[config.mk]
export PLATFORM = asap7
export DESIGN_NAME = result_readout_unit
export DESIGN_NICKNAME = d
export VERILOG_FILES = /design/src/rtl/evm_pkg.sv /design/src/rtl/max_tracker.sv /design/src/rtl/result_readout_unit.sv
export SDC_FILE = /design/constraint.sdc
export NUM_CORES = 1
export LEC_CHECK = 0
export BUFFER_PORTS_ARGS = -buffer_cell BUFx4_ASAP7_75t_R
export CAP_MARGIN = 20
export CORE_ASPECT_RATIO = 1.5
export CORE_MARGIN = 0.5
export CORE_UTILIZATION = 55
export CORNER = BC
export DETAILED_ROUTE_END_ITERATION = 7
export PLACE_DENSITY = 0.82
export SLEW_MARGIN = 15
export SYNTH_ARGS = -nofsm -noshare
export SYNTH_HDL_FRONTEND = slang
export SYNTH_SLANG_ARGS = --single-unit
[constraint.sdc]
# times in ps, capacitances in fF
create_clock -name clk -period 445 [get_ports clk]
set_input_delay 22.25 -clock clk [delete_from_list [all_inputs] [get_ports clk]]
set_output_delay 22.25 -clock clk [all_outputs]
set_load 2 [all_outputs]
[src/rtl/evm_pkg.sv]
`default_nettype none
// ============================================================================
// Module      : evm_pkg
// Description : Shared definitions for the result readout unit: default
//               parameter values, field widths, record tag codes, the FSM
//               state encoding and the packed record layout.
// Revision    : 1.0 - initial release
// ============================================================================
package evm_pkg;

  // Default parameter values
  localparam int DEF_NUM_CAND  = 3;
  localparam int DEF_NUM_VOTER = 4;
  localparam int DEF_CNT_W     = 4;

  // Fixed field widths of the record interface
  localparam int TAG_W   = 2;
  localparam int IDX_W   = 2;
  localparam int VAL_W   = 6;
  localparam int VOTED_W = 3;

  // Record tag codes
  localparam logic [TAG_W-1:0] TAG_CAND   = 2'b00;
  localparam logic [TAG_W-1:0] TAG_TOTAL  = 2'b01;
  localparam logic [TAG_W-1:0] TAG_VOTED  = 2'b10;
  localparam logic [TAG_W-1:0] TAG_WINNER = 2'b11;

  // Readout FSM states
  typedef enum logic [1:0] {
    ST_IDLE = 2'b00,
    ST_SCAN = 2'b01,
    ST_SEND = 2'b10,
    ST_DONE = 2'b11
  } state_t;

  // One output record
  typedef struct packed {
    logic [TAG_W-1:0] tag;
    logic [IDX_W-1:0] index;
    logic [VAL_W-1:0] value;
  } rec_t;

endpackage : evm_pkg
`default_nettype wire

[src/rtl/max_tracker.sv]
`default_nettype none
// ============================================================================
// Module      : max_tracker
// Description : Running-maximum tracker. Fed one (index, count) pair per
//               enabled cycle; keeps the largest count, the lowest index
//               holding it, and a tie flag.
// Ports       : clk, reset      - clock, synchronous active-high reset
//               clear           - restart tracking (new readout)
//               en              - a valid (index, count) pair is present
//               index, count    - candidate being examined
//               max_index       - lowest index of the largest count so far
//               max_count       - largest count so far
//               tie             - largest count seen more than once
// Revision    : 1.0 - initial release
// ============================================================================
module max_tracker
  import evm_pkg::*;
#(
  parameter int CNT_W = DEF_CNT_W
) (
  input  logic             clk,
  input  logic             reset,
  input  logic             clear,
  input  logic             en,
  input  logic [IDX_W-1:0] index,
  input  logic [CNT_W-1:0] count,
  output logic [IDX_W-1:0] max_index,
  output logic [CNT_W-1:0] max_count,
  output logic             tie
);

  logic [IDX_W-1:0] r_max_index;
  logic [CNT_W-1:0] r_max_count;
  logic             r_tie;

  // The maximum starts at zero, so a zero-count first candidate already
  // registers as a tie; this is what makes an all-zero tally report tie=1.
  always_ff @(posedge clk) begin
    if (reset || clear) begin
      r_max_index <= '0;
      r_max_count <= '0;
      r_tie       <= 1'b0;
    end else if (en) begin
      if (count > r_max_count) begin
        r_max_count <= count;
        r_max_index <= index;
        r_tie       <= 1'b0;
      end else if (count == r_max_count) begin
        r_tie       <= 1'b1;   // keep the lower index already held
      end
    end
  end

  assign max_index = r_max_index;
  assign max_count = r_max_count;
  assign tie       = r_tie;

endmodule : max_tracker
`default_nettype wire

[src/rtl/result_readout_unit.sv]
`default_nettype none
// ============================================================================
// Module      : result_readout_unit
// Description : Snapshots the candidate tally and voter status words, scans
//               the candidates one per cycle (total, running maximum, voted
//               count) and then streams NUM_CAND+3 records over a
//               valid/ready handshake: one per candidate, total votes,
//               voters voted and the winner.
// Ports       : clk, reset        - clock, synchronous active-high reset
//               candidate_counts  - flattened tally, candidate i at [i*CNT_W +: CNT_W]
//               voter_status      - flattened status words, nonzero = voted
//               start             - readout request (honoured in IDLE only)
//               busy              - readout in progress
//               rec_valid/ready   - record handshake
//               rec_tag/index/value - current record
//               winner, tie, done - summary and one-cycle completion pulse
// Revision    : 1.0 - initial release
// ============================================================================
module result_readout_unit
  import evm_pkg::*;
#(
  parameter int NUM_CAND  = DEF_NUM_CAND,
  parameter int NUM_VOTER = DEF_NUM_VOTER,
  parameter int CNT_W     = DEF_CNT_W
) (
  input  logic                      clk,
  input  logic                      reset,
  input  logic [NUM_CAND*CNT_W-1:0] candidate_counts,
  input  logic [NUM_VOTER*CNT_W-1:0] voter_status,
  input  logic                      start,
  output logic                      busy,
  output logic                      rec_valid,
  input  logic                      rec_ready,
  output logic [TAG_W-1:0]          rec_tag,
  output logic [IDX_W-1:0]          rec_index,
  output logic [VAL_W-1:0]          rec_value,
  output logic [IDX_W-1:0]          winner,
  output logic                      tie,
  output logic                      done
);

  localparam int PTR_W = $clog2(NUM_CAND + 3);
  localparam logic [IDX_W-1:0] C_SCAN_LAST = IDX_W'(NUM_CAND - 1);
  localparam logic [PTR_W-1:0] C_PTR_TOTAL = PTR_W'(NUM_CAND);
  localparam logic [PTR_W-1:0] C_PTR_VOTED = PTR_W'(NUM_CAND + 1);
  localparam logic [PTR_W-1:0] C_PTR_LAST  = PTR_W'(NUM_CAND + 2);

  state_t                     r_state;
  logic [NUM_CAND*CNT_W-1:0]  r_counts;
  logic [NUM_VOTER*CNT_W-1:0] r_voters;
  logic [IDX_W-1:0]           r_scan_idx;
  logic [PTR_W-1:0]           r_ptr;
  logic [VAL_W-1:0]           r_total;
  logic [VOTED_W-1:0]         r_voted;
  logic                       r_busy;
  logic                       r_valid;
  rec_t                       r_rec;
  logic [IDX_W-1:0]           r_winner;
  logic                       r_tie;
  logic                       r_done;

  logic [CNT_W-1:0]   w_cnt [NUM_CAND];
  logic [VOTED_W-1:0] w_voted;
  logic [PTR_W-1:0]   w_sel_ptr;
  logic [IDX_W-1:0]   w_cidx;
  rec_t               w_rec;
  logic               w_accept;
  logic [IDX_W-1:0]   w_max_index;
  logic [CNT_W-1:0]   w_max_count;
  logic               w_max_tie;

  assign w_accept = (r_state == ST_IDLE) && start;

  // Unpack the snapshot so candidates can be selected by index
  for (genvar g = 0; g < NUM_CAND; g++) begin : g_unpack
    assign w_cnt[g] = r_counts[g*CNT_W +: CNT_W];
  end

  // Number of voters with a nonzero status word in the snapshot
  always_comb begin
    w_voted = '0;
    for (int v = 0; v < NUM_VOTER; v++) begin
      if (r_voters[v*CNT_W +: CNT_W] != '0) begin
        w_voted = w_voted + VOTED_W'(1);
      end
    end
  end

  // Record to load next: record 0 when leaving SCAN, otherwise the one
  // after the record currently presented.
  always_comb begin
    w_sel_ptr = (r_state == ST_SCAN) ? '0 : r_ptr + PTR_W'(1);
    w_cidx    = (w_sel_ptr < C_PTR_TOTAL) ? w_sel_ptr[IDX_W-1:0] : '0;
    w_rec     = '0;
    if (w_sel_ptr < C_PTR_TOTAL) begin
      w_rec.tag   = TAG_CAND;
      w_rec.index = w_cidx;
      w_rec.value = VAL_W'(w_cnt[w_cidx]);
    end else if (w_sel_ptr == C_PTR_TOTAL) begin
      w_rec.tag   = TAG_TOTAL;
      w_rec.value = r_total;
    end else if (w_sel_ptr == C_PTR_VOTED) begin
      w_rec.tag   = TAG_VOTED;
      w_rec.value = VAL_W'(r_voted);
    end else begin
      w_rec.tag   = TAG_WINNER;
      w_rec.index = w_max_index;
      w_rec.value = VAL_W'(w_max_count);
    end
  end

  max_tracker #(
    .CNT_W (CNT_W)
  ) u_max_tracker (
    .clk       (clk),
    .reset     (reset),
    .clear     (w_accept),
    .en        (r_state == ST_SCAN),
    .index     (r_scan_idx),
    .count     (w_cnt[r_scan_idx]),
    .max_index (w_max_index),
    .max_count (w_max_count),
    .tie       (w_max_tie)
  );

  always_ff @(posedge clk) begin
    if (reset) begin
      r_state    <= ST_IDLE;
      r_counts   <= '0;
      r_voters   <= '0;
      r_scan_idx <= '0;
      r_ptr      <= '0;
      r_total    <= '0;
      r_voted    <= '0;
      r_busy     <= 1'b0;
      r_valid    <= 1'b0;
      r_rec      <= '0;
      r_winner   <= '0;
      r_tie      <= 1'b0;
      r_done     <= 1'b0;
    end else begin
      r_done <= 1'b0;
      case (r_state)
        ST_IDLE: begin
          if (start) begin
            r_counts   <= candidate_counts;
            r_voters   <= voter_status;
            r_scan_idx <= '0;
            r_ptr      <= '0;
            r_total    <= '0;
            r_voted    <= '0;
            r_busy     <= 1'b1;
            r_winner   <= '0;
            r_tie      <= 1'b0;
            r_state    <= ST_SCAN;
          end
        end
        ST_SCAN: begin
          r_total <= r_total + VAL_W'(w_cnt[r_scan_idx]);
          if (r_scan_idx == '0) begin
            r_voted <= w_voted;
          end
          if (r_scan_idx == C_SCAN_LAST) begin
            r_valid <= 1'b1;
            r_rec   <= w_rec;
            r_ptr   <= '0;
            r_state <= ST_SEND;
          end else begin
            r_scan_idx <= r_scan_idx + IDX_W'(1);
          end
        end
        ST_SEND: begin
          if (rec_ready) begin
            if (r_ptr == C_PTR_LAST) begin
              r_valid  <= 1'b0;
              r_busy   <= 1'b0;
              r_done   <= 1'b1;
              r_rec    <= '0;
              r_winner <= w_max_index;
              r_tie    <= w_max_tie;
              r_state  <= ST_DONE;
            end else begin
              r_ptr <= r_ptr + PTR_W'(1);
              r_rec <= w_rec;
            end
          end
        end
        ST_DONE: begin
          r_state <= ST_IDLE;
        end
        default: begin
          r_state <= ST_IDLE;
        end
      endcase
    end
  end

  assign busy      = r_busy;
  assign rec_valid = r_valid;
  assign rec_tag   = r_rec.tag;
  assign rec_index = r_rec.index;
  assign rec_value = r_rec.value;
  assign winner    = r_winner;
  assign tie       = r_tie;
  assign done      = r_done;

endmodule : result_readout_unit
`default_nettype wire

==> summary.txt, run 1 <==
CTS
  • Setup Buffers After CTS: 0
  • CTS Root Cell: BUFx4
  • Number of H-tree levels: 3
  • Bufs on Longest Clock Path: 2
  • CTS tree: built
  • Sink Count: 67
  • Clock Latency Late Sink: 48 ps
  • CTS Buf Count: 9
  • Clock transition at the registers of the reported paths: 18 ps

Drt
  • DR DRC count: 0
  • DR WL/cell: 1.72 um
  • Via count: 4118
  • First-pass DRT Iterations: 4
  • Vias per cell: 6.90
  • Iter 0 DRT Violations: 78
  • WL final: 1030 um
  • Routed Antenna Nets: 0

Power and ir drop
  • Power share of the clock group: 31.5%
  • Leakage: 41.9 nW
  • Pint: 0.418 mW
  • Pwr per Cell Area: 9280 nW/um^2
  • Sw frac: 30.1%
  • Reg power frac: 43.5%
  • Psw: 0.180 mW
  • Worst vdd ir: 2.24 mV
  • Combinational cell fraction of total power: 25.1%

GRT
  • First-pass GRT wire length: 1690 um
  • Vias in the first global route: 3965
  • Largest net degree at the start of global routing: 40
  • All-layer global routing usage: 10.8%
  • Total gr overflow: 0

Flow run
  • Max Cap Viol: 0

Final layout
  • Area of the multi-input gates: 31.1 um^2
  • Layout area overhead: 16.8%
  • Ant. Diodes: 0
  • # fillers: 500
  • Core Util, Final: 65.4%
  • Fraction of layout cells with a size suffix above 1: 42.8%
  • Final Net Count: 534
  • Register area: 19.5 um^2

Logic synthesis
  • Synthesized flop and latch total: 67
  • Synth cell types: 40
  • Seq/Total Area, Yosys: 35.4%
  • Post-synthesis average cell area: 0.125 um^2
  • Ys async rst share: 0%
  • Top-count cell post-synth: DFFHQNx1
  • Mapped Nets: 473
  • Top FF cell, synth: DFFHQNx1
  • Mapped Cells: 441
  • Top cell type's share of synthesized area: 35.4%
  • Cell Area, Synth: 55.1 um^2
  • Most instantiated cells after synthesis: 67 x DFFHQNx1, 44 x INVx1, 43 x NAND2x1
  • Synth area leaders: DFFHQNx1 35%, OA211x2 8.7%, NAND2x1 6.8%
  • Ys Warns: 1
  • Cell taking the most area after synthesis: DFFHQNx1

Timing
  • Setup slack after layout: 155 ps
  • Setup TNS: 0 ps
  • Slew HR: 43.2%
  • RSZ-0062 raised after global routing: no
  • Final worst clock skew: 3.09 ps
  • Max-slew violation count: 0
  • Max frequency: 3440 MHz
  • Final Hold Viols: 0
  • Final period utilization: 65.2%
  • Final setup fails: 0
  • Min Clock Period, post-route: 290 ps
  • Worst-margin pin slew: 182 ps

Critical path
  • Worst Setup Start Kind: register
  • CP max FO: 13
  • Worst EP required: 485 ps
  • WS Path Type: register to register
  • Endpoint class of the critical path: register
  • Arr. time, crit path: 331 ps

Placed design
  • Post-DP HPWL: 761 um
  • GP Congestion: 0.570
  • Place WS: 156 ps
  • Port Buf Inserts: 47

Floorplanning
  • Row Count: 45
  • Starting Density: 56.0%
  • Core area: 98.4 um^2
  • Die H: 13.3 um
  • Die area: 122 um^2
  • DIE WIDTH: 9.17 um
  • Io pins: 48

Min path
  • Hold Path Class: input pin to register

Outcome
  • Outcome: completed
state kept, by name, indices dropped and copies added (netlist names):
name and flops:
rec_valid 1, busy 1, tie 1, r_total 6, r_counts 12, r_scan_idx 2, r_voters 16, winner 2
rec_tag 2, rec_value 6, u_max_tracker.tie 1, u_max_tracker.max_index 2, u_max_tracker.max_count 4, r_state 2, rec_index 2, done 1
r_voted 3, r_ptr 3
timing repair:
| action | 4_1_cts | 5_1_grt |
|---|---|---|
| hold endpoints to repair | 29 | 0 |
| resized for setup | 0 | 0 |
| hold buffers | 29 | 0 |
final timing paths:
| path | start | to | slack, ps | cells after the start |
|---|---|---|---|---|
| setup / recovery | r_scan_idx[0]$_SDFFE_PP0P_ | u_max_tracker.max_count[2]$_SDFFE_PP0P_ | 155 | 7 |
| hold reg to reg | rec_tag[1]$_SDFFE_PP0P_ | rec_tag[1]$_SDFFE_PP0P_ | 48 | 3 |
| hold / removal | reset | rec_value[2]$_SDFFE_PP0P_ | 3 | 2 |
| setup reg to reg | r_scan_idx[0]$_SDFFE_PP0P_ | u_max_tracker.max_count[2]$_SDFFE_PP0P_ | 155 | 7 |
worst max-delay path, stage by stage (launching register included):
cell      delay, ps
DFFHQNx1         67
INVx3            27
AOI211x1         39
OA221x2          36
OA211x2          27
AO32x1           37
NAND2x2          21
OA211x2          24
final cells by class:
cell class | count | area share, %
Clock inverter | 5 | 0.792
Inverter | 47 | 3.35
Multi-Input combinational cell | 300 | 48.3
Timing Repair Buffer | 77 | 10.9
Sequential cell | 67 | 30.3
Tap cell | 90 | 4.08
Clock buffer | 11 | 2.29
per-layer routing:
metal / part of all wire (%) / wire length [um] / track usage (%)
M4: 7.7 / 79 / 3.71
M6: 0 / 0 / 0
M5: 4.8 / 49 / 4.95
M3: 54 / 555 / 23.5
M2: 33 / 341 / 20.1
M7: 0 / 0 / 0
power groups by stage:
stage | Clock [mW] | Sequential, mW | Combinational, mW
floorplan | 0 | 0.264 | 0.133
global placement | 0 | 0.268 | 0.141
detailed placement | 0 | 0.268 | 0.143
CTS | 0.189 | 0.260 | 0.149
global route | 0.195 | 0.260 | 0.156
finish | 0.188 | 0.260 | 0.150
kinds of logic (layout without fill, tap and decap cells):
kind of cell | count (synthesis) | count (layout) | synth area share, %
flip-flops | 67 | 67 | 35.4
AO/OA/AOI/OAI | 131 | 131 | 27.6
buffers and inverters | 74 | 140 | 8.15
XOR/XNOR | 7 | 7 | 2.04
adder cells (fa/ha/maj) | 1 | 1 | 0.238
AND/OR/NAND/NOR | 161 | 161 | 26.6
metrics by stage:
stage                     cells  total power, mW  hold WS [ps]  cell area [um^2]
after floorplan             441            0.397          21.8              55.1
after global placement      552            0.409          42.6              60.3
after detailed placement    552            0.411          43.1              60.3
after CTS                   597            0.598          2.67              64.4
after global routing        597            0.611         0.739              64.4
final                       597            0.598          2.92              64.4
placed cells by master, fill, tap and decap left out, drive strengths merged, types with 2 or more instances in the layout:
cell,synthesis,final
DFFHQN,67,67
OR4,5,5
AND4,7,7
XNOR2,6,6
AND3,12,12
AO32,2,2
OA21,26,26
OAI21,4,4
NAND2,44,44
NOR2,26,26
AO21,30,30
NOR3,2,2
AOI211,2,2
OA222,2,2
OR2,11,11
AND2,21,21
OA211,41,41
AO221,2,2
BUF,27,88
INV,47,52
OR3,31,31
AO211,3,3
AO31,2,2
AOI21,12,12
Note: power is estimated with default switching activity, not from simulation.
==> inputs of run 2 (changes only) <==
ABC_AREA = 1   (was not set)
CORE_UTILIZATION = 54   (was 55)
PLACE_DENSITY = 0.84   (was 0.82)
clock period = 240 ps   (was 445 ps; I/O delays follow)
==> run 2 against run 1 <==
  * Non-clock buffer count grew 53
  * Hold slack better by 3.5 ps
  * Count of clock-buffer cells in the layout grew 4
  * First-iteration DRC count shrank 12%
  * Highest routed layer unchanged
==> summary.txt, run 2 <==
Critical path
  • R2r setup slk: 6 ps
  • Cell mode on critical path: NOR2x1
  • Slowest cell on the critical path: DFFHQNx2
  • Worst EP required: 280 ps
  • CP Launch Point: r_scan_idx[0]$_SDFFE_PP0P_
  • Arr. time, crit path: 274 ps
  • Critical Path Max Stage Delay: 51 ps
  • CP max FO: 7
  • CP cell instances: BUFx4f > NOR2x1 > INVx1 > AOI21x1 > NOR2x2 > NAND2x1 > NAND2x1 > NOR2x1 > NAND2x2 > BUFx3 > AO21x1 > NOR2x1
  • WS Path Type: register to register
  • Critical R2R Launch: r_scan_idx[0]$_SDFFE_PP0P_
  • Worst Setup Start Kind: register
  • R2R Path End: u_max_tracker.tie$_SDFFE_PP0P_
  • R2R depth: 12
  • Endpoint class of the critical path: register

Power and ir drop
  • Worst vdd ir: 7.35 mV
  • Power share of the clock group: 17.4%
  • Psw: 0.943 mW
  • Pint: 1.36 mW
  • Leakage: 46.1 nW
  • Sw frac: 40.9%
  • Pwr per Cell Area: 31800 nW/um^2
  • Combinational cell fraction of total power: 53.6%
  • Reg power frac: 29.0%

Final layout
  • Top flop regs: r_voters x16, r_counts x12
  • Max reg flops: 16
  • Leading cell types in the layout, fill and taps excluded: 65 x INVx1, 65 x DFFHQNx1, 60 x BUFx2
  • Final Net Count: 621
  • # fillers: 514
  • Fraction of layout cells with a size suffix above 1: 40.9%
  • Layout area overhead: 25.3%
  • Biggest register: r_voters
  • Ant. Diodes: 0

Logic synthesis
  • Ys async rst share: 0%
  • Top cell type's share of synthesized area: 33.7%
  • Top-count cell post-synth: DFFHQNx1
  • Synth cell types: 33
  • Post-synthesis average cell area: 0.124 um^2
  • Cell Area, Synth: 57.9 um^2
  • Synth area leaders: DFFHQNx1 34%, AOI21x1 10%, OA21x2 8.8%
  • Synthesized flop and latch total: 67
  • Mapped Nets: 499
  • Most instantiated cells after synthesis: 67 x DFFHQNx1, 65 x INVx1, 51 x AOI21x1
  • Cell taking the most area after synthesis: DFFHQNx1
  • Top FF cell, synth: DFFHQNx1
  • Seq/Total Area, Yosys: 33.7%
  • Ys Warns: 1
  • Mapped Cells: 467

CTS
  • CTS Buf Count: 9
  • Clock transition at the registers of the reported paths: 18 ps
  • Sink Count: 67
  • Bufs on Longest Clock Path: 2
  • Clock Latency Late Sink: 47 ps
  • Number of H-tree levels: 3
  • CTS Root Cell: BUFx4
  • CTS tree: built

GRT
  • GR Layer Usage M4: 3.01%
  • M2 usage: 21.1%
  • GRT busiest layer: M3
  • M3 Use GR: 28.9%
  • Total gr overflow: 0
  • Vias in the first global route: 4327
  • First-pass GRT wire length: 1960 um
  • All-layer global routing usage: 12.2%
  • Largest net degree at the start of global routing: 48

Flow run
  • Max Cap Viol: 0

Timing
  • Min Clock Period, post-route: 234 ps
  • Worst-margin pin slew: 103 ps
  • Max-slew violation count: 0
  • Hold_ws: 6.43 ps
  • Setup slack after layout: 6.11 ps
  • Final period utilization: 97.5%
  • Slew HR: 67.7%
  • Final worst clock skew: 2.82 ps
  • Final setup fails: 0
  • Max frequency: 4280 MHz
  • Setup TNS: 0 ps
  • Final Hold Viols: 0

Drt
  • Vias per cell: 6.29
  • DR DRC count: 0
  • DR WL/cell: 1.77 um
  • Iter 0 DRT Violations: 69
  • First-pass DRT Iterations: 4
  • Via count: 4315
  • Routed Antenna Nets: 0
  • WL final: 1220 um

Floorplanning
  • Row Count: 46
  • Die area: 129 um^2
  • Die H: 13.7 um
  • Io pins: 48
  • Core area: 104 um^2
  • DIE WIDTH: 9.45 um
  • Starting Density: 55.7%

Min path
  • Hold Path Class: input pin to register
  • Hold_sp: rec_ready
  • Hold depth: 4
  • WHS Endpoint: done$_SDFF_PP0_

Placed design
  • GP Congestion: 0.575
  • Port Buf Inserts: 47
  • Post-DP HPWL: 874 um
  • Place WS: 2.78 ps

Outcome
  • Outcome: completed
==> run 2: changes by cell type after synthesis, sizes merged, moves of 6 or more <==
cell	delta
AOI21	+39
OA211	-34
OR3	-31
INV	+24
OA21	+24
NOR2	+23
OAI21	+23
AND2	-12
AO21	-12
NAND3	+10
BUF	-8
OR2	-8
XNOR2	-6
==> run 2: layout make-up <==
class                   count  area [um^2]  area share [%]
multi-input cells         310         33.2            45.8
flip-flops and latches     67         19.6            27.0
repair buffers            130         11.3            15.6
inverters                  71         3.41            4.70
well taps                  92         2.68            3.70
clock buffers              15         2.25            3.10
clock inverters             1       0.0729           0.101
==> run 2: logic make-up after synthesis <==
family / share of synthesized area, %
AND/OR/NAND/NOR: 24.7
buffers and inverters: 8.91
flip-flops: 33.7
adder cells (fa/ha/maj): 0.227
AO/OA/AOI/OAI: 31.1
XOR/XNOR: 1.39
==> run 2: repair_timing <==
| action | in CTS | in global routing |
|---|---|---|
| gates resized for setup | 0 | 3 |
| hold buffers | 59 | 0 |
| setup endpoints to repair | 0 | 8 |
| endpoints found under the hold margin | 34 | 0 |
| setup buffers | 0 | 5 |
==> run 2: per-layer routing <==
| metal | part of all wire (%) | vias up | wire [um] |
|---|---|---|---|
| M1 | - | 1785 | - |
| M2 | 30 | 2302 | 371 |
| M3 | 59 | 175 | 716 |
| M4 | 5.3 | 53 | 65 |
| M5 | 5.2 | 0 | 63 |
| M6 | 0 | 0 | 0 |
| M7 | 0 | - | 0 |
==> run 2: worst max-delay path by stage <==
stage | endpoint | slack [ps] | cells after the start
global placement | u_max_tracker.max_index[0]$_SDFFE_PP0P_ | 7 | 12
floorplan | rec_tag[0]$_SDFFE_PP0P_ | 11 | 8
detailed placement | u_max_tracker.max_index[0]$_SDFFE_PP0P_ | 3 | 12
global route | u_max_tracker.tie$_SDFFE_PP0P_ | -1 | 12
finish | u_max_tracker.tie$_SDFFE_PP0P_ | 6 | 12
CTS | u_max_tracker.max_count[0]$_SDFFE_PP0P_ | 0.3 | 12
==> run 2: worst max-delay path: cells and delay by family (launching register included) <==
kind	cells	cell delay (ps)
buffers and inverters	3	50
DFF	1	51
and+or+nand+nor	7	89
AOI/OAI and AO/OA	2	35
==> run 2: stage by stage <==
| stage | total power [mW] | cells | utilization (%) | instance area [um^2] |
|---|---|---|---|---|
| 2_1_floorplan | 1.67 | 467 | - | 57.9 |
| 3_3_place_gp | 1.83 | 606 | 62.9 | 65.4 |
| 3_5_place_dp | 1.85 | 606 | 62.9 | 65.4 |
| 4_1_cts | 2.26 | 681 | 69.3 | 72.0 |
| 5_1_grt | 2.37 | 686 | 69.8 | 72.5 |
| 6_report | 2.31 | 686 | 69.8 | 72.5 |
==> run 2: power by group through the flow <==
stage | Combinational (mW) | Clock (mW) | Sequential, mW
2_1_floorplan | 1.00 | 0 | 0.673
3_3_place_gp | 1.15 | 0 | 0.682
3_5_place_dp | 1.17 | 0 | 0.683
4_1_cts | 1.19 | 0.402 | 0.667
5_1_grt | 1.28 | 0.414 | 0.674
6_report | 1.24 | 0.402 | 0.668
==> inputs of run 3 (changes only) <==
MAX_ROUTING_LAYER = M5   (was not set)
==> run 3 against run 2 <==
  * Clock power shrank 20%
  * Wire length shrank 1.3%
  * Die area unchanged
  * Via count increased by 0.12%
  * First-iteration DRC count is 30% lower
  * Sequential cell count unchanged
  * Sequential share of layout area increased by 0.19 points
  * Sequential power barely moved
  * Maximum frequency shrank 1.3%
  * Largest cell class unchanged
==> summary.txt, run 3 (synthesis results as in run 2) <==
Critical path
  • Critical Path Max Stage Delay: 43 ps
  • CP max FO: 5
  • Endpoint class of the critical path: register
  • Critical R2R Launch: r_scan_idx[0]$_SDFFE_PP0P_
  • Cell mode on critical path: BUFx3
  • Arr. time, crit path: 272 ps
  • Stages on the worst setup path: 13
  • Slowest cell on the critical path: DFFHQNx1
  • Top delay family on crit path: simple AND/OR/NAND/NOR gates
  • Worst EP required: 274 ps
  • Worst Setup Start Kind: register
  • WS Path Type: register to register
  • CP cell instances: BUFx3 > INVx4 > BUFx3 > NOR2x1 > OAI21x1 > NAND3x1 > NAND2x1 > NOR2x1 > NAND2x1 > AOI21x1 > BUFx3 > NAND3x1 > AOI21x1
  • CP Buf/Inv Count: 4
  • CP Launch Point: r_scan_idx[0]$_SDFFE_PP0P_
  • R2R depth: 13

Final layout
  • Leading cell types in the layout, fill and taps excluded: 66 x DFFHQNx1, 65 x INVx1, 60 x BUFx2
  • Biggest register: r_voters
  • Layout area overhead: 24.3%
  • Max reg flops: 16
  • Final Net Count: 621
  • Ant. Diodes: 0
  • Post-Layout Cell Count: 686
  • Most common cell after layout, fill and taps aside: DFFHQNx1
  • Fraction of layout cells with a size suffix above 1: 40.7%
  • Core Util, Final: 69.2%
  • Finished Cell Area: 72.0 um^2
  • Top flop regs: r_voters x16, r_counts x12

Floorplanning
  • Row Count: 46
  • Core area: 104 um^2
  • Starting Density: 55.7%
  • DIE WIDTH: 9.45 um
  • Io pins: 48
  • Die area: 129 um^2
  • Die H: 13.7 um

Placed design
  • Port Buf Inserts: 47
  • GP Congestion: 0.643
  • Post-DP HPWL: 865 um
  • Cell Count Post-Placement: 606
  • Post-DP Area: 65.4 um^2

Drt
  • First-pass DRT Iterations: 2
  • WL final: 1200 um
  • DRT M2 WL: 368 um
  • Vias per cell: 6.30
  • DR WL/cell: 1.75 um
  • Routed M3 length: 713 um
  • Via count: 4320
  • DR DRC count: 0
  • WL M4: 72 um
  • Iter 0 DRT Violations: 48
  • Routed Antenna Nets: 0

Timing
  • Final worst clock skew: 2.81 ps
  • Final setup fails: 0
  • Final Hold Viols: 0
  • Setup TNS: 0 ps
  • Min Clock Period, post-route: 237 ps
  • Max-slew violation count: 0
  • Max frequency: 4220 MHz
  • Worst-margin pin slew: 102 ps
  • Slew HR: 68.1%
  • Final period utilization: 98.8%

GRT
  • Vias in the first global route: 4358
  • Total gr overflow: 0
  • First-pass GRT wire length: 1960 um
  • Largest net degree at the start of global routing: 48
  • All-layer global routing usage: 15.6%

Min path
  • Hold Path Class: input pin to register
  • Hold_sp: rec_ready
  • Hold depth: 4

CTS
  • CTS Root Cell: BUFx4
  • CTS tree: built
  • Number of H-tree levels: 3
  • Bufs on Longest Clock Path: 2
  • Sink Count: 67
  • CTS Buf Count: 9
  • Clock transition at the registers of the reported paths: 17 ps
  • Clock Latency Late Sink: 46 ps

Power and ir drop
  • Pwr per Cell Area: 30800 nW/um^2
  • Leakage: 45.5 nW
  • Worst vdd ir: 6.88 mV
  • Tot Pwr: 2.22 mW

Outcome
  • Outcome: completed

Flow run
  • Max Cap Viol: 0
run 3: cell count changes in the layout (fill, tap and decap cells not counted):
cell | previous run | this run
BUFx3 | 21 | 22
BUFx12 | 3 | 2
DFFHQNx2 | 2 | 1
BUFx24 | 1 | 0
BUFx4f | 2 | 1
DFFHQNx1 | 65 | 66
INVx3 | 3 | 5
run 3: final cells by class:
class | count | area [um^2]
tap | 92 | 2.68
sequential | 67 | 19.6
multi-input combinational | 310 | 33.2
clock buffer | 13 | 1.57
inverter | 71 | 3.41
timing repair buffer | 130 | 11.3
fill | 479 | 32.0
clock inverter | 3 | 0.219
run 3: tightest hold or removal path, delay by kind of cell:
| family | cells | cell delay, ps |
|---|---|---|
| buffers and inverters | 3 | 43 |
| AND/OR/NAND/NOR | 1 | 11 |
run 3: power by group:
part           total, mW  switching (mW)  internal [mW]
logic               1.23           0.708          0.524
registers          0.667          0.0770          0.590
clock network      0.322           0.155          0.167
total               2.22           0.939           1.28
run 3: timing repair:
| item | in CTS | in global routing |
|---|---|---|
| setup endpoints to repair | 0 | 8 |
| endpoints found under the hold margin | 34 | 0 |
| setup buffers | 0 | 5 |
| resized for setup | 0 | 1 |
| hold buffers | 59 | 0 |
run 3: path summary, 6_finish.rpt:
kind | endpoint | slack [ps]
min | done$_SDFF_PP0_ | 7
max reg2reg | u_max_tracker.max_count[3]$_SDFFE_PP0P_ | 3
min reg2reg | u_max_tracker.tie$_SDFFE_PP0P_ | 48
max | u_max_tracker.max_count[3]$_SDFFE_PP0P_ | 3
run 3: stage by stage:
step | hold WS, ps | setup WS [ps]
6_report | 6.79 | 2.93
2_1_floorplan | 12.0 | 11.2
5_1_grt | 5.05 | -2.78
3_5_place_dp | 33.3 | 3.18
4_1_cts | 6.44 | 0.715
3_3_place_gp | 33.1 | 6.48
run 3: routing by layer:
layer,track usage [%],share of wire (%),vias up
M7,-,0,-
M6,-,0,0
M5,4.34,3.8,0
M4,2.56,6.0,41
M3,29.0,59,211
M2,21.4,31,2283
M1,-,-,1785
